$ cat src/rtl/cp2_xfer_ctrl_pkg.sv
// Shared definitions for the coprocessor-2 transfer controller:
// request encodings, FSM states and the default timeout exception code.
package cp2_xfer_ctrl_pkg;

   typedef enum logic [1:0] {
      REQ_ACT  = 2'd0,
      REQ_TO   = 2'd1,
      REQ_FROM = 2'd2,
      REQ_RSVD = 2'd3
   } req_type_e;

   typedef enum logic [2:0] {
      ST_IDLE      = 3'd0,
      ST_WAIT_RDY  = 3'd1,
      ST_STROBE    = 3'd2,
      ST_WAIT_DATA = 3'd3,
      ST_DONE      = 3'd4
   } state_e;

   localparam logic [3:0] TO_CODE_DEF = 4'hF;

   // Counter must hold TIMEOUT and is never narrower than a byte.
   function automatic int cnt_width(input int timeout);
      int w;
      w = $clog2(timeout + 1);
      return (w > 8) ? w : 8;
   endfunction

endpackage

$ cat src/rtl/cp2_timeout_cnt.sv
// Saturating wait counter; o_expired flags the last permitted wait cycle.
module cp2_timeout_cnt #(
   parameter int TIMEOUT = 255,
   parameter int CNT_W   = 8
) (
   input  logic i_clk,
   input  logic i_rst,
   input  logic i_clr,
   input  logic i_en,
   output logic o_expired
);

   localparam logic [CNT_W-1:0] LIMIT = CNT_W'(TIMEOUT - 1);

   logic [CNT_W-1:0] r_cnt;

   // Count enabled wait cycles, holding at LIMIT so expiry stays asserted.
   always_ff @(posedge i_clk) begin
      if (i_rst || i_clr) begin
         r_cnt <= '0;
      end else if (i_en && (r_cnt != LIMIT)) begin
         r_cnt <= r_cnt + {{(CNT_W-1){1'b0}}, 1'b1};
      end
   end

   assign o_expired = (r_cnt == LIMIT);

endmodule

$ cat src/rtl/cp2_xfer_ctrl.sv
// Sequences MEM-stage coprocessor-2 transactions (action, write, read):
// waits out CP2 busy, issues one-cycle strobes, collects data/exceptions.
module cp2_xfer_ctrl
   import cp2_xfer_ctrl_pkg::*;
#(
   parameter int               TIMEOUT = 255,
   parameter int               EXC_W   = 4,
   parameter logic [EXC_W-1:0] TO_CODE = EXC_W'(TO_CODE_DEF)
) (
   input  logic             i_clk,
   input  logic             i_rst,
   input  logic             i_req_valid,
   input  logic [1:0]       i_req_type,
   input  logic [31:0]      i_req_data,
   input  logic             i_flush,
   output logic             o_req_ready,
   output logic             o_busy,
   output logic             o_done,
   output logic [31:0]      o_rd_data,
   output logic             o_exc,
   output logic [EXC_W-1:0] o_exc_code,
   output logic             o_cp2_as_0,
   output logic             o_cp2_ts_0,
   output logic             o_cp2_tds_0,
   output logic [31:0]      o_cp2_tdata_0,
   output logic             o_cp2_fs_0,
   input  logic             i_cp2_abusy_0,
   input  logic             i_cp2_tbusy_0,
   input  logic             i_cp2_fbusy_0,
   input  logic             i_cp2_fds_0,
   input  logic [31:0]      i_cp2_fdata_0,
   input  logic             i_cp2_excs_0,
   input  logic             i_cp2_exc_0,
   input  logic [EXC_W-1:0] i_cp2_exccode_0
);

   localparam int CNT_W = cnt_width(TIMEOUT);

   state_e           r_state;
   state_e           w_next_state;
   req_type_e        r_type;
   logic [31:0]      r_tdata;
   logic [31:0]      r_rd_data;
   logic             r_exc;
   logic             r_discard;
   logic [EXC_W-1:0] r_exc_code;
   logic [EXC_W-1:0] w_exc_code_nxt;
   logic             w_busy_sel;
   logic             w_cp2_exc;
   logic             w_expired;
   logic             w_cnt_clr;
   logic             w_cnt_en;
   logic             w_exc_set;
   logic             w_cap_rd;
   logic             w_accept;
   logic             w_done;

   assign w_accept  = (r_state == ST_IDLE) && i_req_valid;
   assign w_cp2_exc = i_cp2_excs_0 && i_cp2_exc_0;

   // Busy line belonging to the latched transaction type.
   always_comb begin
      case (r_type)
         REQ_ACT:  w_busy_sel = i_cp2_abusy_0;
         REQ_TO:   w_busy_sel = i_cp2_tbusy_0;
         REQ_FROM: w_busy_sel = i_cp2_fbusy_0;
         default:  w_busy_sel = 1'b0;
      endcase
   end

   cp2_timeout_cnt #(
      .TIMEOUT (TIMEOUT),
      .CNT_W   (CNT_W)
   ) u_timeout_cnt (
      .i_clk     (i_clk),
      .i_rst     (i_rst),
      .i_clr     (w_cnt_clr),
      .i_en      (w_cnt_en),
      .o_expired (w_expired)
   );

   // FSM state register.
   always_ff @(posedge i_clk) begin
      if (i_rst) begin
         r_state <= ST_IDLE;
      end else begin
         r_state <= w_next_state;
      end
   end

   // Next state plus datapath/counter controls.
   always_comb begin
      w_next_state   = r_state;
      w_cnt_clr      = 1'b0;
      w_cnt_en       = 1'b0;
      w_exc_set      = 1'b0;
      w_exc_code_nxt = r_exc_code;
      w_cap_rd       = 1'b0;
      case (r_state)
         ST_IDLE: begin
            w_cnt_clr = 1'b1;
            if (!i_req_valid) begin
               w_next_state = ST_IDLE;
            end else if (i_req_type == REQ_RSVD) begin
               w_next_state   = ST_DONE;
               w_exc_set      = 1'b1;
               w_exc_code_nxt = '0;
            end else begin
               w_next_state = ST_WAIT_RDY;
            end
         end
         ST_WAIT_RDY: begin
            if (i_flush) begin
               w_next_state = ST_IDLE;
            end else if (!w_busy_sel) begin
               w_next_state = ST_STROBE;
            end else if (w_expired) begin
               w_next_state   = ST_DONE;
               w_exc_set      = 1'b1;
               w_exc_code_nxt = TO_CODE;
            end else begin
               w_cnt_en = 1'b1;
            end
         end
         ST_STROBE: begin
            w_cnt_clr = 1'b1;
            if (w_cp2_exc) begin
               w_next_state   = ST_DONE;
               w_exc_set      = 1'b1;
               w_exc_code_nxt = i_cp2_exccode_0;
            end else if (r_type == REQ_FROM) begin
               w_next_state = ST_WAIT_DATA;
            end else begin
               w_next_state = ST_DONE;
            end
         end
         ST_WAIT_DATA: begin
            // Exception outranks data arriving in the same cycle.
            if (w_cp2_exc) begin
               w_next_state   = ST_DONE;
               w_exc_set      = 1'b1;
               w_exc_code_nxt = i_cp2_exccode_0;
            end else if (i_cp2_fds_0) begin
               w_next_state = ST_DONE;
               w_cap_rd     = 1'b1;
            end else if (w_expired) begin
               w_next_state   = ST_DONE;
               w_exc_set      = 1'b1;
               w_exc_code_nxt = TO_CODE;
            end else begin
               w_cnt_en = 1'b1;
            end
         end
         ST_DONE: begin
            w_next_state = ST_IDLE;
         end
         default: begin
            w_next_state = ST_IDLE;
         end
      endcase
   end

   // Latched request, captured results and the flush-discard flag.
   always_ff @(posedge i_clk) begin
      if (i_rst) begin
         r_type     <= REQ_ACT;
         r_tdata    <= 32'h0000_0000;
         r_rd_data  <= 32'h0000_0000;
         r_exc      <= 1'b0;
         r_exc_code <= '0;
         r_discard  <= 1'b0;
      end else begin
         if (w_accept) begin
            r_type  <= req_type_e'(i_req_type);
            r_tdata <= i_req_data;
         end
         if (w_cap_rd) begin
            r_rd_data <= i_cp2_fdata_0;
         end
         if (w_exc_set) begin
            r_exc_code <= w_exc_code_nxt;
         end
         if (r_state == ST_IDLE) begin
            r_exc <= w_exc_set;
         end else if (w_exc_set) begin
            r_exc <= 1'b1;
         end
         if (r_state == ST_IDLE) begin
            r_discard <= 1'b0;
         end else if (i_flush && ((r_state == ST_STROBE) || (r_state == ST_WAIT_DATA) ||
                                  (r_state == ST_DONE))) begin
            r_discard <= 1'b1;
         end
      end
   end

   assign w_done = (r_state == ST_DONE) && !r_discard && !i_flush;

   assign o_req_ready   = (r_state == ST_IDLE);
   assign o_busy        = (r_state != ST_IDLE);
   assign o_done        = w_done;
   assign o_exc         = w_done && r_exc;
   assign o_exc_code    = r_exc_code;
   assign o_rd_data     = r_rd_data;
   assign o_cp2_tdata_0 = r_tdata;
   assign o_cp2_as_0    = (r_state == ST_STROBE) && (r_type == REQ_ACT);
   assign o_cp2_ts_0    = (r_state == ST_STROBE) && (r_type == REQ_TO);
   assign o_cp2_tds_0   = (r_state == ST_STROBE) && (r_type == REQ_TO);
   assign o_cp2_fs_0    = (r_state == ST_STROBE) && (r_type == REQ_FROM);

endmodule

$ cat config.mk
export PLATFORM = ihp-sg13g2
export DESIGN_NAME = cp2_xfer_ctrl
export DESIGN_NICKNAME = d
export VERILOG_FILES = /design/src/rtl/cp2_xfer_ctrl_pkg.sv /design/src/rtl/cp2_timeout_cnt.sv /design/src/rtl/cp2_xfer_ctrl.sv
export SDC_FILE = /design/constraint.sdc
export NUM_CORES = 1
export LEC_CHECK = 0
export ABC_AREA = 1
export BUFFER_PORTS_ARGS = -buffer_cell sg13g2_buf_2
export CAP_MARGIN = 10
export CORE_MARGIN = 20
export CORE_UTILIZATION = 40
export CTS_CLUSTER_DIAMETER = 150
export DETAILED_ROUTE_END_ITERATION = 16
export PLACE_DENSITY = 0.72
export SYNTH_ARGS = -nofsm -noshare
export SYNTH_HDL_FRONTEND = slang
export SYNTH_HIERARCHICAL = 1
export SYNTH_SLANG_ARGS = --single-unit
$ cat constraint.sdc
create_clock -name i_clk -period 1.3 [get_ports i_clk]
set_input_delay 0.195 -clock i_clk [delete_from_list [all_inputs] [get_ports i_clk]]
set_output_delay 0.195 -clock i_clk [all_outputs]
set_load 0.05 [all_outputs]
==> impl_metrics.py, run 1 <==
metrics = {
    "cts": {
        "htreeDepth": 4,
        "cts.sinks": 83,
        "numCtsBuffers": 17,
        "clock_latency_ns": 0.33,
        "clockBufferDepth": 2,
        "cts_tree": "built",
        "clk_pin_slew_ns": 0.04,
        "clockRootBuffer": "buf_4",
    },
    "power_and_ir_drop": {
        "power_density_nw_per_um2": 566,
        "leakage_nw": 472,
        "finalPower_mw": 5.98,
        "cell_internal_pwr_mw": 4.81,
        "vdd_drop_max_uv": 4130,
        "comb_power_share": 0.118,
        "clock_power_share": 0.273,
        "switchingPower_mw": 1.17,
        "switching_share": 0.196,
        "seq_power_share": 0.609,
    },
    "final_layout": {
        "n_antenna_cell": 0,
        "fillCellCount": 876,
        "mostFrequentLayoutCell": "buf_2",
        "finalInstanceArea_um2": 10600,
        "instances_no_fill": 801,
        "most-common-layout-cells": "buf_2 (163), inv_1 (97), tiehi (83), a21oi_1 (79), buf_1 (76)",
        "nets": 870,
        "drive_gt1_frac": 0.301,
        "syn2layout_area_growth_pct": 51.0,
    },
    "min_path": {
        "hp-class": "in -> reg",
        "worstHoldStart": "i_req_data[27]",
    },
    "logic_synthesis": {
        "synthTopCellsByArea": "dfrbpq_1 (58%), a21oi_1 (11%), o21ai_1 (8.8%), inv_1 (6.9%), nand2_1 (2.8%)",
        "syn_area_um2": 6990,
        "syn_avg_cell_area_um2": 15.7,
        "synth_top_cell_by_area": "dfrbpq_1",
        "synth.yosys.warnings": 4,
        "syn_inst": 445,
        "synth_cell_types": 24,
        "synth_top_area_frac": 0.582,
        "ys_seq_area_frac": 0.582,
        "synth_seq_cells": 83,
    },
    "worst_setup_path": {
        "crit_start": "r_state[2]$_SDFF_PP0_",
        "cp_cell_sequence": "buf_1 > buf_8 > nor4_2 > nand3_1 > nand2b_1 > nand3_1 > nor2b_2 > and2_1 > nor2_1 > nor3_1",
        "endpoint_kind": "register",
        "crit_path_start_kind": "register",
        "cp.required_ns": 1.50,
        "r2r-start": "r_state[2]$_SDFF_PP0_",
        "cp_max_fo": 4,
        "cp_data_arrival_time_ns": 1.55,
        "max_stage_delay_ns": 0.20,
        "path_class": "reg -> reg",
        "crit_top_cell": "nand3_1",
        "cp_slowest_cell": "dfrbpq_2",
    },
    "floorplan": {
        "placementRows": 34,
        "tapCellCount": 0,
        "die_y_um": 172,
        "die_w_um": 172,
        "die-area_um2": 29600,
        "io_pins": 156,
        "initial_utilization": 0.412,
        "coreArea_um2": 17000,
    },
    "timing": {
        "period_share": 1.04,
        "whs_ns": 0.0248,
        "slew_violations": 0,
        "fin_tns_setup_ns": -0.207,
        "worst_slew_pin_slew_ns": 0.215,
        "finalCriticalPeriod_ns": 1.35,
        "fin_worst_skew_ns": 0.00653,
        "max_clock_freq_mhz": 740,
        "setup_slack_ns": -0.0517,
        "rsz0062_at_grt": "true",
        "relSlewSlack": 0.914,
        "finalHoldViolations": 0,
        "drv_fanout": 1,
        "finalSetupViolations": 10,
    },
    "placed_design": {
        "dp_hpwl_um": 13400,
        "io_buffer_count": 155,
        "routabilityCongestion": 0.583,
        "numPlacedInstances": 714,
        "placed_area_um2": 9250,
    },
    "grt": {
        "grt_antenna_before_repair": 0,
        "grt-ovfl-total": 0,
        "grt_pass1_vias": 3876,
        "grt_max_degree": 17,
        "grt_use_total": 0.0774,
        "grt_pass1_wl_um": 25200,
    },
    "detailed_routing": {
        "vias": 3996,
        "drt_iter0_drc": 188,
        "wirelength_um": 17900,
        "first_pass_iters": 4,
        "avgRoutedWirePerCell_um": 22.3,
        "drc": 0,
        "viasPerCell": 4.99,
        "ant_nets": 0,
    },
    "status": {
        "status": "finished, violations left",
        "violations": "max-fanout violations, negative setup slack",
    },
    "run": {
        "maxCapViolations": 0,
    },
}
[critical path, delay by kind of cell, from the launching register on]
kind          cells  cell delay (ns)
flops             1             0.20
simple gates      8             0.84
buf+inv           2             0.17
[cell usage after synthesis]
cell and number:
dfrbpq_1 83, and2_1 3, nand3_1 10, inv_2 1
buf_2 10, buf_1 12, a22oi_1 1, nand4_1 5
o21ai_1 68, nor2b_2 2, inv_1 88, nor2b_1 7
tiehi 2, nand3b_1 1, nor3_1 12, nand2_2 4
nor4_2 1, nand2_1 27, a21oi_1 82, nor3_2 2
nor2_1 18, nor2_2 4, and3_1 1, nand2b_1 1
[per-layer routing]
| metal | routed length [µm] | global-route usage | vias up |
|---|---|---|---|
| Metal1 | - | - | 2118 |
| Metal2 | 9970 | 0.209 | 1760 |
| Metal3 | 7060 | 0.112 | 118 |
| Metal4 | 819 | 0.000622 | 0 |
| Metal5 | 0 | 0 | - |
[through the flow]
step / setup slack (ns) / utilization
finish: -0.0517 / 0.622
global route: -0.146 / 0.622
CTS: -0.0355 / 0.586
detailed placement: -0.00745 / 0.545
global placement: 0.0649 / 0.545
floorplan: 0.00511 / -
[registers in the layout, summed over array words and instances, names as in the netlist]
| signal | flops |
|---|---|
| r_discard | 1 |
| o_exc_code | 4 |
| r_type | 2 |
| r_exc | 1 |
| o_rd_data | 32 |
| o_cp2_tdata_0 | 32 |
| r_state | 3 |
| u_timeout_cnt/r_cnt | 8 |
[path summary, 6_finish.rpt]
kind	to	slack, ns	cells after the start
worst min register to register	o_rd_data[31]$_SDFFE_PP0P_	0.29	2
worst max register to register	u_timeout_cnt/r_cnt[4]$_SDFFE_PP0P_	-0.05	10
worst max-delay path	u_timeout_cnt/r_cnt[4]$_SDFFE_PP0P_	-0.05	10
worst min-delay path	o_cp2_tdata_0[27]$_SDFFE_PP0P_	0.02	3
[layout make-up]
class	count	area [µm²]	share of cell area
Tie cell	83	602	0.0571
Clock inverter	13	70.8	0.00671
Sequential cell	83	4080	0.387
Clock buffer	17	392	0.0371
Timing Repair Buffer	267	2560	0.243
Inverter	89	497	0.0471
Multi-Input combinational cell	249	2350	0.222
[timing repair]
action / in CTS / in global routing
resized for setup: 20 / 45
setup endpoints to repair: 8 / 52
setup buffers: 17 / 29
hold endpoints to repair: 0 / 16
hold buffers: 0 / 15
pin swaps: 4 / 17
[power groups by stage]
stage,Clock [mW],Combinational (mW),Sequential [mW]
global route,1.79,0.757,3.64
detailed placement,0,0.621,3.67
global placement,0,0.611,3.67
floorplan,0,0.211,3.83
finish,1.63,0.704,3.64
CTS,1.69,0.634,3.64
[logic make-up after synthesis]
kind of cell | count (synthesis) | synth area share
DFF | 83 | 0.582
buffers and inverters | 111 | 0.0950
AOI/OAI and AO/OA | 151 | 0.196
and+or+nand+nor | 98 | 0.125
other | 2 | 0.00208
(Power assumes the default switching activity.)
==> run 2: changes to the inputs <==
--- a/config.mk
+++ b/config.mk
@@ -9,10 +9,10 @@
 export BUFFER_PORTS_ARGS = -buffer_cell sg13g2_buf_2
 export CAP_MARGIN = 10
 export CORE_MARGIN = 20
-export CORE_UTILIZATION = 40
+export CORE_UTILIZATION = 35
 export CTS_CLUSTER_DIAMETER = 150
 export DETAILED_ROUTE_END_ITERATION = 16
-export PLACE_DENSITY = 0.72
+export PLACE_DENSITY = 0.62
 export SYNTH_ARGS = -nofsm -noshare
 export SYNTH_HDL_FRONTEND = slang
 export SYNTH_HIERARCHICAL = 1
==> constraint.sdc (replaced) <==
create_clock -name i_clk -period 1.6 [get_ports i_clk]
set_input_delay 0.08 -clock i_clk [delete_from_list [all_inputs] [get_ports i_clk]]
set_output_delay 0.08 -clock i_clk [all_outputs]
set_load 0.05 [all_outputs]
==> run 2 against run 1 <==
Net effect: the run ends with max-fanout violations unresolved; sequential share of layout area shrank 1.6 points; combinational power decreased by 15%; maximum frequency is 6.3% lower; first-iteration DRC count down 10%; utilization shrank 5.0 points; total power down 3.7%; critical path type unchanged; critical endpoint unchanged; highest routed layer unchanged.
==> impl_metrics.py, run 2 (synthesis gave the netlist of run 1 again) <==
metrics = {
    "worst_setup_path": {
        "cp.required_ns": 1.75,
        "cp_data_arrival_time_ns": 1.60,
        "path_class": "reg -> reg",
        "crit_path_start_kind": "register",
        "cp_max_fo": 8,
        "endpoint_kind": "register",
    },
    "timing": {
        "relSlewSlack": 0.912,
        "rsz0062_at_grt": "false",
        "period_share": 0.902,
        "fin_tns_setup_ns": 0,
        "max_clock_freq_mhz": 693,
        "slew_violations": 0,
        "whs_ns": 0.0196,
        "finalSetupViolations": 0,
        "finalCriticalPeriod_ns": 1.44,
        "finalHoldViolations": 0,
        "fin_worst_skew_ns": 0.00400,
        "worst_slew_pin_slew_ns": 0.221,
        "drv_fanout": 1,
        "setup_slack_ns": 0.157,
    },
    "cts": {
        "numCtsBuffers": 17,
        "cts_tree": "built",
        "clk_pin_slew_ns": 0.03,
        "clockBufferDepth": 2,
        "clockRootBuffer": "buf_8",
        "clock_latency_ns": 0.29,
        "cts.sinks": 83,
        "htreeDepth": 4,
        "postCtsSetupBuffers": 0,
    },
    "grt": {
        "grt_use_total": 0.0704,
        "grt_pass1_wl_um": 26400,
        "grt_antenna_before_repair": 0,
        "grt-ovfl-total": 0,
        "use_metal3": 0.107,
        "grt_pass1_vias": 4107,
        "grt_use_metal2": 0.183,
        "metal4_usage": 0,
        "grt-busiest-layer": "Metal2",
        "grt_max_degree": 17,
    },
    "final_layout": {
        "finalInstanceArea_um2": 11000,
        "instances_no_fill": 791,
        "syn2layout_area_growth_pct": 57.1,
        "fillCellCount": 1049,
        "mostFrequentLayoutCell": "buf_2",
        "final_util": 0.572,
        "n_antenna_cell": 0,
        "most-common-layout-cells": "buf_2 (157), inv_1 (100), dfrbpq_1 (83), tiehi (83), a21oi_1 (82)",
        "nets": 860,
        "drive_gt1_frac": 0.241,
    },
    "power_and_ir_drop": {
        "finalPower_mw": 5.76,
        "seq_power_share": 0.514,
        "switchingPower_mw": 1.07,
        "leakage_nw": 593,
        "cell_internal_pwr_mw": 4.69,
        "clock_power_share": 0.382,
        "comb_power_share": 0.104,
        "switching_share": 0.186,
        "vdd_drop_max_uv": 7210,
        "power_density_nw_per_um2": 524,
    },
    "detailed_routing": {
        "drt_iter0_drc": 169,
        "viasPerCell": 4.78,
        "first_pass_iters": 4,
        "wirelength_um": 16900,
        "ant_nets": 0,
        "drc": 0,
        "avgRoutedWirePerCell_um": 21.4,
        "vias": 3783,
    },
    "floorplan": {
        "tapCellCount": 0,
        "placementRows": 36,
        "die_w_um": 181,
        "initial_utilization": 0.364,
        "die_y_um": 181,
        "io_pins": 156,
        "coreArea_um2": 19200,
        "die-area_um2": 32900,
    },
    "run": {
        "maxCapViolations": 0,
    },
    "placed_design": {
        "io_buffer_count": 155,
        "numPlacedInstances": 695,
        "routabilityCongestion": 0.598,
        "placed_area_um2": 9080,
        "detailedPlace.worstSlack_ns": 0.0904,
        "dp_hpwl_um": 13100,
    },
    "status": {
        "violations": "max-fanout violations",
        "status": "finished, violations left",
    },
    "min_path": {
        "hp-class": "in -> reg",
    },
}
[run 2: changes by cell type in the layout (fill, tap and decap cells not counted), sizes merged]
| cell | previous run | this run |
|---|---|---|
| buf | 269 | 208 |
| dlygate4sd3 | 15 | 66 |
[run 2: final cells by class]
| type | instances | area, µm² | area share |
|---|---|---|---|
| flip-flops and latches | 83 | 4070 | 0.370 |
| repair buffers | 257 | 2760 | 0.251 |
| multi-input cells | 249 | 2250 | 0.205 |
| clock buffers | 17 | 749 | 0.0682 |
| tie cells | 83 | 602 | 0.0549 |
| inverters | 89 | 488 | 0.0444 |
| clock inverters | 13 | 70.8 | 0.00644 |
[run 2: what timing repair did]
action | 4_1_cts | 5_1_grt
hold buffers | 64 | 2
setup endpoints to repair | 0 | 2
resized for setup | 0 | 2
hold endpoints to repair | 64 | 2
[run 2: path summary, 6_finish.rpt]
kind	slack (ns)	from	endpoint	cells past startpoint
worst max-delay path	0.16	u_timeout_cnt/r_cnt[6]$_SDFFE_PP0P_	u_timeout_cnt/r_cnt[4]$_SDFFE_PP0P_	13
worst min-delay path	0.02	i_cp2_fdata_0[30]	o_rd_data[30]$_SDFFE_PP0P_	3
worst max register to register	0.16	u_timeout_cnt/r_cnt[6]$_SDFFE_PP0P_	u_timeout_cnt/r_cnt[4]$_SDFFE_PP0P_	13
worst min register to register	0.28	o_rd_data[3]$_SDFFE_PP0P_	o_rd_data[3]$_SDFFE_PP0P_	2
[run 2: power groups by stage]
stage	combinational (mW)	sequential, mW	clock [mW]
2_1_floorplan	0.171	3.11	0
3_3_place_gp	0.488	2.98	0
3_5_place_dp	0.494	2.98	0
4_1_cts	0.593	2.96	2.25
5_1_grt	0.650	2.96	2.32
6_report	0.600	2.96	2.20
[run 2: layer usage]
layer   wire, µm  vias to the layer above
Metal3      7260                       29
Metal1         -                     2106
Metal4       145                        0
Metal5         0                        -
Metal2      9530                     1648
[run 2: critical path, stage by stage, from the launching register on]
cell      delay [ns]
dfrbpq_1        0.21
nand2_1         0.06
nor3_2          0.04
nand2_2         0.04
inv_1           0.05
inv_2           0.08
nand3b_1        0.14
nor2_2          0.09
nand2b_1        0.11
nand3_1         0.13
nor2b_2         0.10
and2_1          0.12
nor2_1          0.04
nor3_1          0.09
==> run 3: changes to the inputs <==
--- a/config.mk
+++ b/config.mk
@@ -13,6 +13,7 @@
 export CTS_CLUSTER_DIAMETER = 150
 export DETAILED_ROUTE_END_ITERATION = 16
 export PLACE_DENSITY = 0.62
+export RECOVER_POWER = 50
 export SYNTH_ARGS = -nofsm -noshare
 export SYNTH_HDL_FRONTEND = slang
 export SYNTH_HIERARCHICAL = 1
==> run 3 against run 2 <==
Net effect: the run still ends with max-fanout violations unresolved; sequential cell count stayed put; routed wire length is 0.44% lower; worst hold slack better by 0.0029 ns; non-clock buffer count stayed put; sequential power hardly changed; critical endpoint is now r_type[0]$_SDFFE_PP0P_; sequential share of layout area is 0.45 points higher; via count is 0.21% higher; cell count stayed put; total power is 0.34% lower.
==> impl_metrics.py, run 3 (synthesis gave the netlist of run 1 again) <==
metrics = {
    "status": {
        "status": "finished, violations left",
        "violations": "max-fanout violations",
    },
    "grt": {
        "grt_pass1_wl_um": 26400,
        "grt_max_degree": 17,
        "grt_antenna_before_repair": 0,
        "grt_use_total": 0.0704,
        "grt_pass1_vias": 4107,
        "grt-ovfl-total": 0,
    },
    "floorplan": {
        "tapCellCount": 0,
        "io_pins": 156,
        "die-area_um2": 32900,
        "initial_utilization": 0.364,
        "die_w_um": 181,
        "die_y_um": 181,
        "placementRows": 36,
        "coreArea_um2": 19200,
    },
    "timing": {
        "finalHoldViolations": 0,
        "max_clock_freq_mhz": 688,
        "rsz0062_at_grt": "false",
        "relSlewSlack": 0.900,
        "drv_fanout": 1,
        "fin_worst_skew_ns": 0.00455,
        "finalCriticalPeriod_ns": 1.45,
        "worst_slew_pin_slew_ns": 0.250,
        "period_share": 0.908,
        "slew_violations": 0,
        "finalSetupViolations": 0,
        "fin_tns_setup_ns": 0,
    },
    "placed_design": {
        "placed_area_um2": 9080,
        "io_buffer_count": 155,
        "routabilityCongestion": 0.598,
        "dp_hpwl_um": 13100,
    },
    "power_and_ir_drop": {
        "vdd_drop_max_uv": 6570,
        "leakage_nw": 593,
        "finalPower_mw": 5.74,
        "power_density_nw_per_um2": 529,
    },
    "min_path": {
        "hold_depth": 3,
        "hp-class": "in -> reg",
    },
    "worst_setup_path": {
        "r2r_cells": 8,
        "crit_path_start_kind": "register",
        "path_class": "reg -> reg",
        "cp_data_arrival_time_ns": 1.63,
        "endpoint_kind": "register",
        "cp_max_fo": 6,
        "cp.required_ns": 1.77,
    },
    "cts": {
        "cts_tree": "built",
        "clk_pin_slew_ns": 0.03,
        "clock_latency_ns": 0.29,
        "postCtsSetupBuffers": 0,
        "clockBufferDepth": 2,
        "cts.sinks": 83,
        "htreeDepth": 4,
        "numCtsBuffers": 17,
        "clockRootBuffer": "buf_8",
    },
    "final_layout": {
        "nets": 860,
        "mostFrequentLayoutCell": "buf_1",
        "syn2layout_area_growth_pct": 55.2,
        "drive_gt1_frac": 0.150,
        "most-common-layout-cells": "buf_1 (104), inv_1 (101), buf_2 (86), dfrbpq_1 (83), tiehi (83)",
        "final_util": 0.565,
        "n_antenna_cell": 0,
        "finalInstanceArea_um2": 10900,
    },
    "detailed_routing": {
        "ant_nets": 0,
        "wirelength_um": 16900,
        "first_pass_iters": 4,
        "avgRoutedWirePerCell_um": 21.3,
        "vias": 3791,
        "drc": 0,
        "drt_iter0_drc": 177,
        "viasPerCell": 4.79,
    },
    "run": {
        "maxCapViolations": 0,
    },
}
run 3: final cells by class:
type,instances,area [µm²]
clock buffer,17,749
clock inverter,13,70.8
fill,1083,8350
inverter,89,486
multi-input combinational,249,2250
sequential,83,4070
tie,83,602
timing repair buffer,257,2630
run 3: worst max-delay path, stage by stage (launching register included):
cell,delay [ns]
dfrbpq_1,0.21
inv_1,0.10
nand2_2,0.12
nor2b_2,0.13
buf_1,0.18
inv_1,0.11
nand2_1,0.05
a21oi_1,0.05
dlygate4sd3_1,0.38
run 3: final timing paths:
check | start | to | slack, ns
setup / recovery | r_state[2]$_SDFF_PP0_ | r_type[0]$_SDFFE_PP0P_ | 0.15
hold / removal | i_cp2_fdata_0[30] | o_rd_data[30]$_SDFFE_PP0P_ | 0.02
setup reg to reg | r_state[2]$_SDFF_PP0_ | r_type[0]$_SDFFE_PP0P_ | 0.15
hold reg to reg | o_rd_data[7]$_SDFFE_PP0P_ | o_rd_data[7]$_SDFFE_PP0P_ | 0.28
run 3: report_power, final:
part	internal (mW)	switching, mW
registers	2.92	0.0347
clock network	1.52	0.684
logic	0.225	0.354
run 3: stage by stage:
step / setup slack [ns] / cells / hold WS [ns]
detailed placement: 0.0904 / 695 / 0.248
global placement: 0.196 / 695 / 0.245
finish: 0.147 / 791 / 0.0224
floorplan: 0.155 / 526 / 0.133
global route: 0.00640 / 791 / 0.0163
CTS: 0.0697 / 789 / 0.00191
run 3: repair_timing:
action	in CTS	in global routing
hold buffers	64	2
hold endpoints to repair	64	2
gates resized for setup	0	2
setup endpoints to repair	0	2
run 3: per-layer routing:
layer   up-vias  wire length [µm]  global-route usage
Metal5        -                 0                   0
Metal4        0               154                   0
Metal3       33              7240               0.107
Metal2     1651              9470               0.183
Metal1     2107                 -                   -
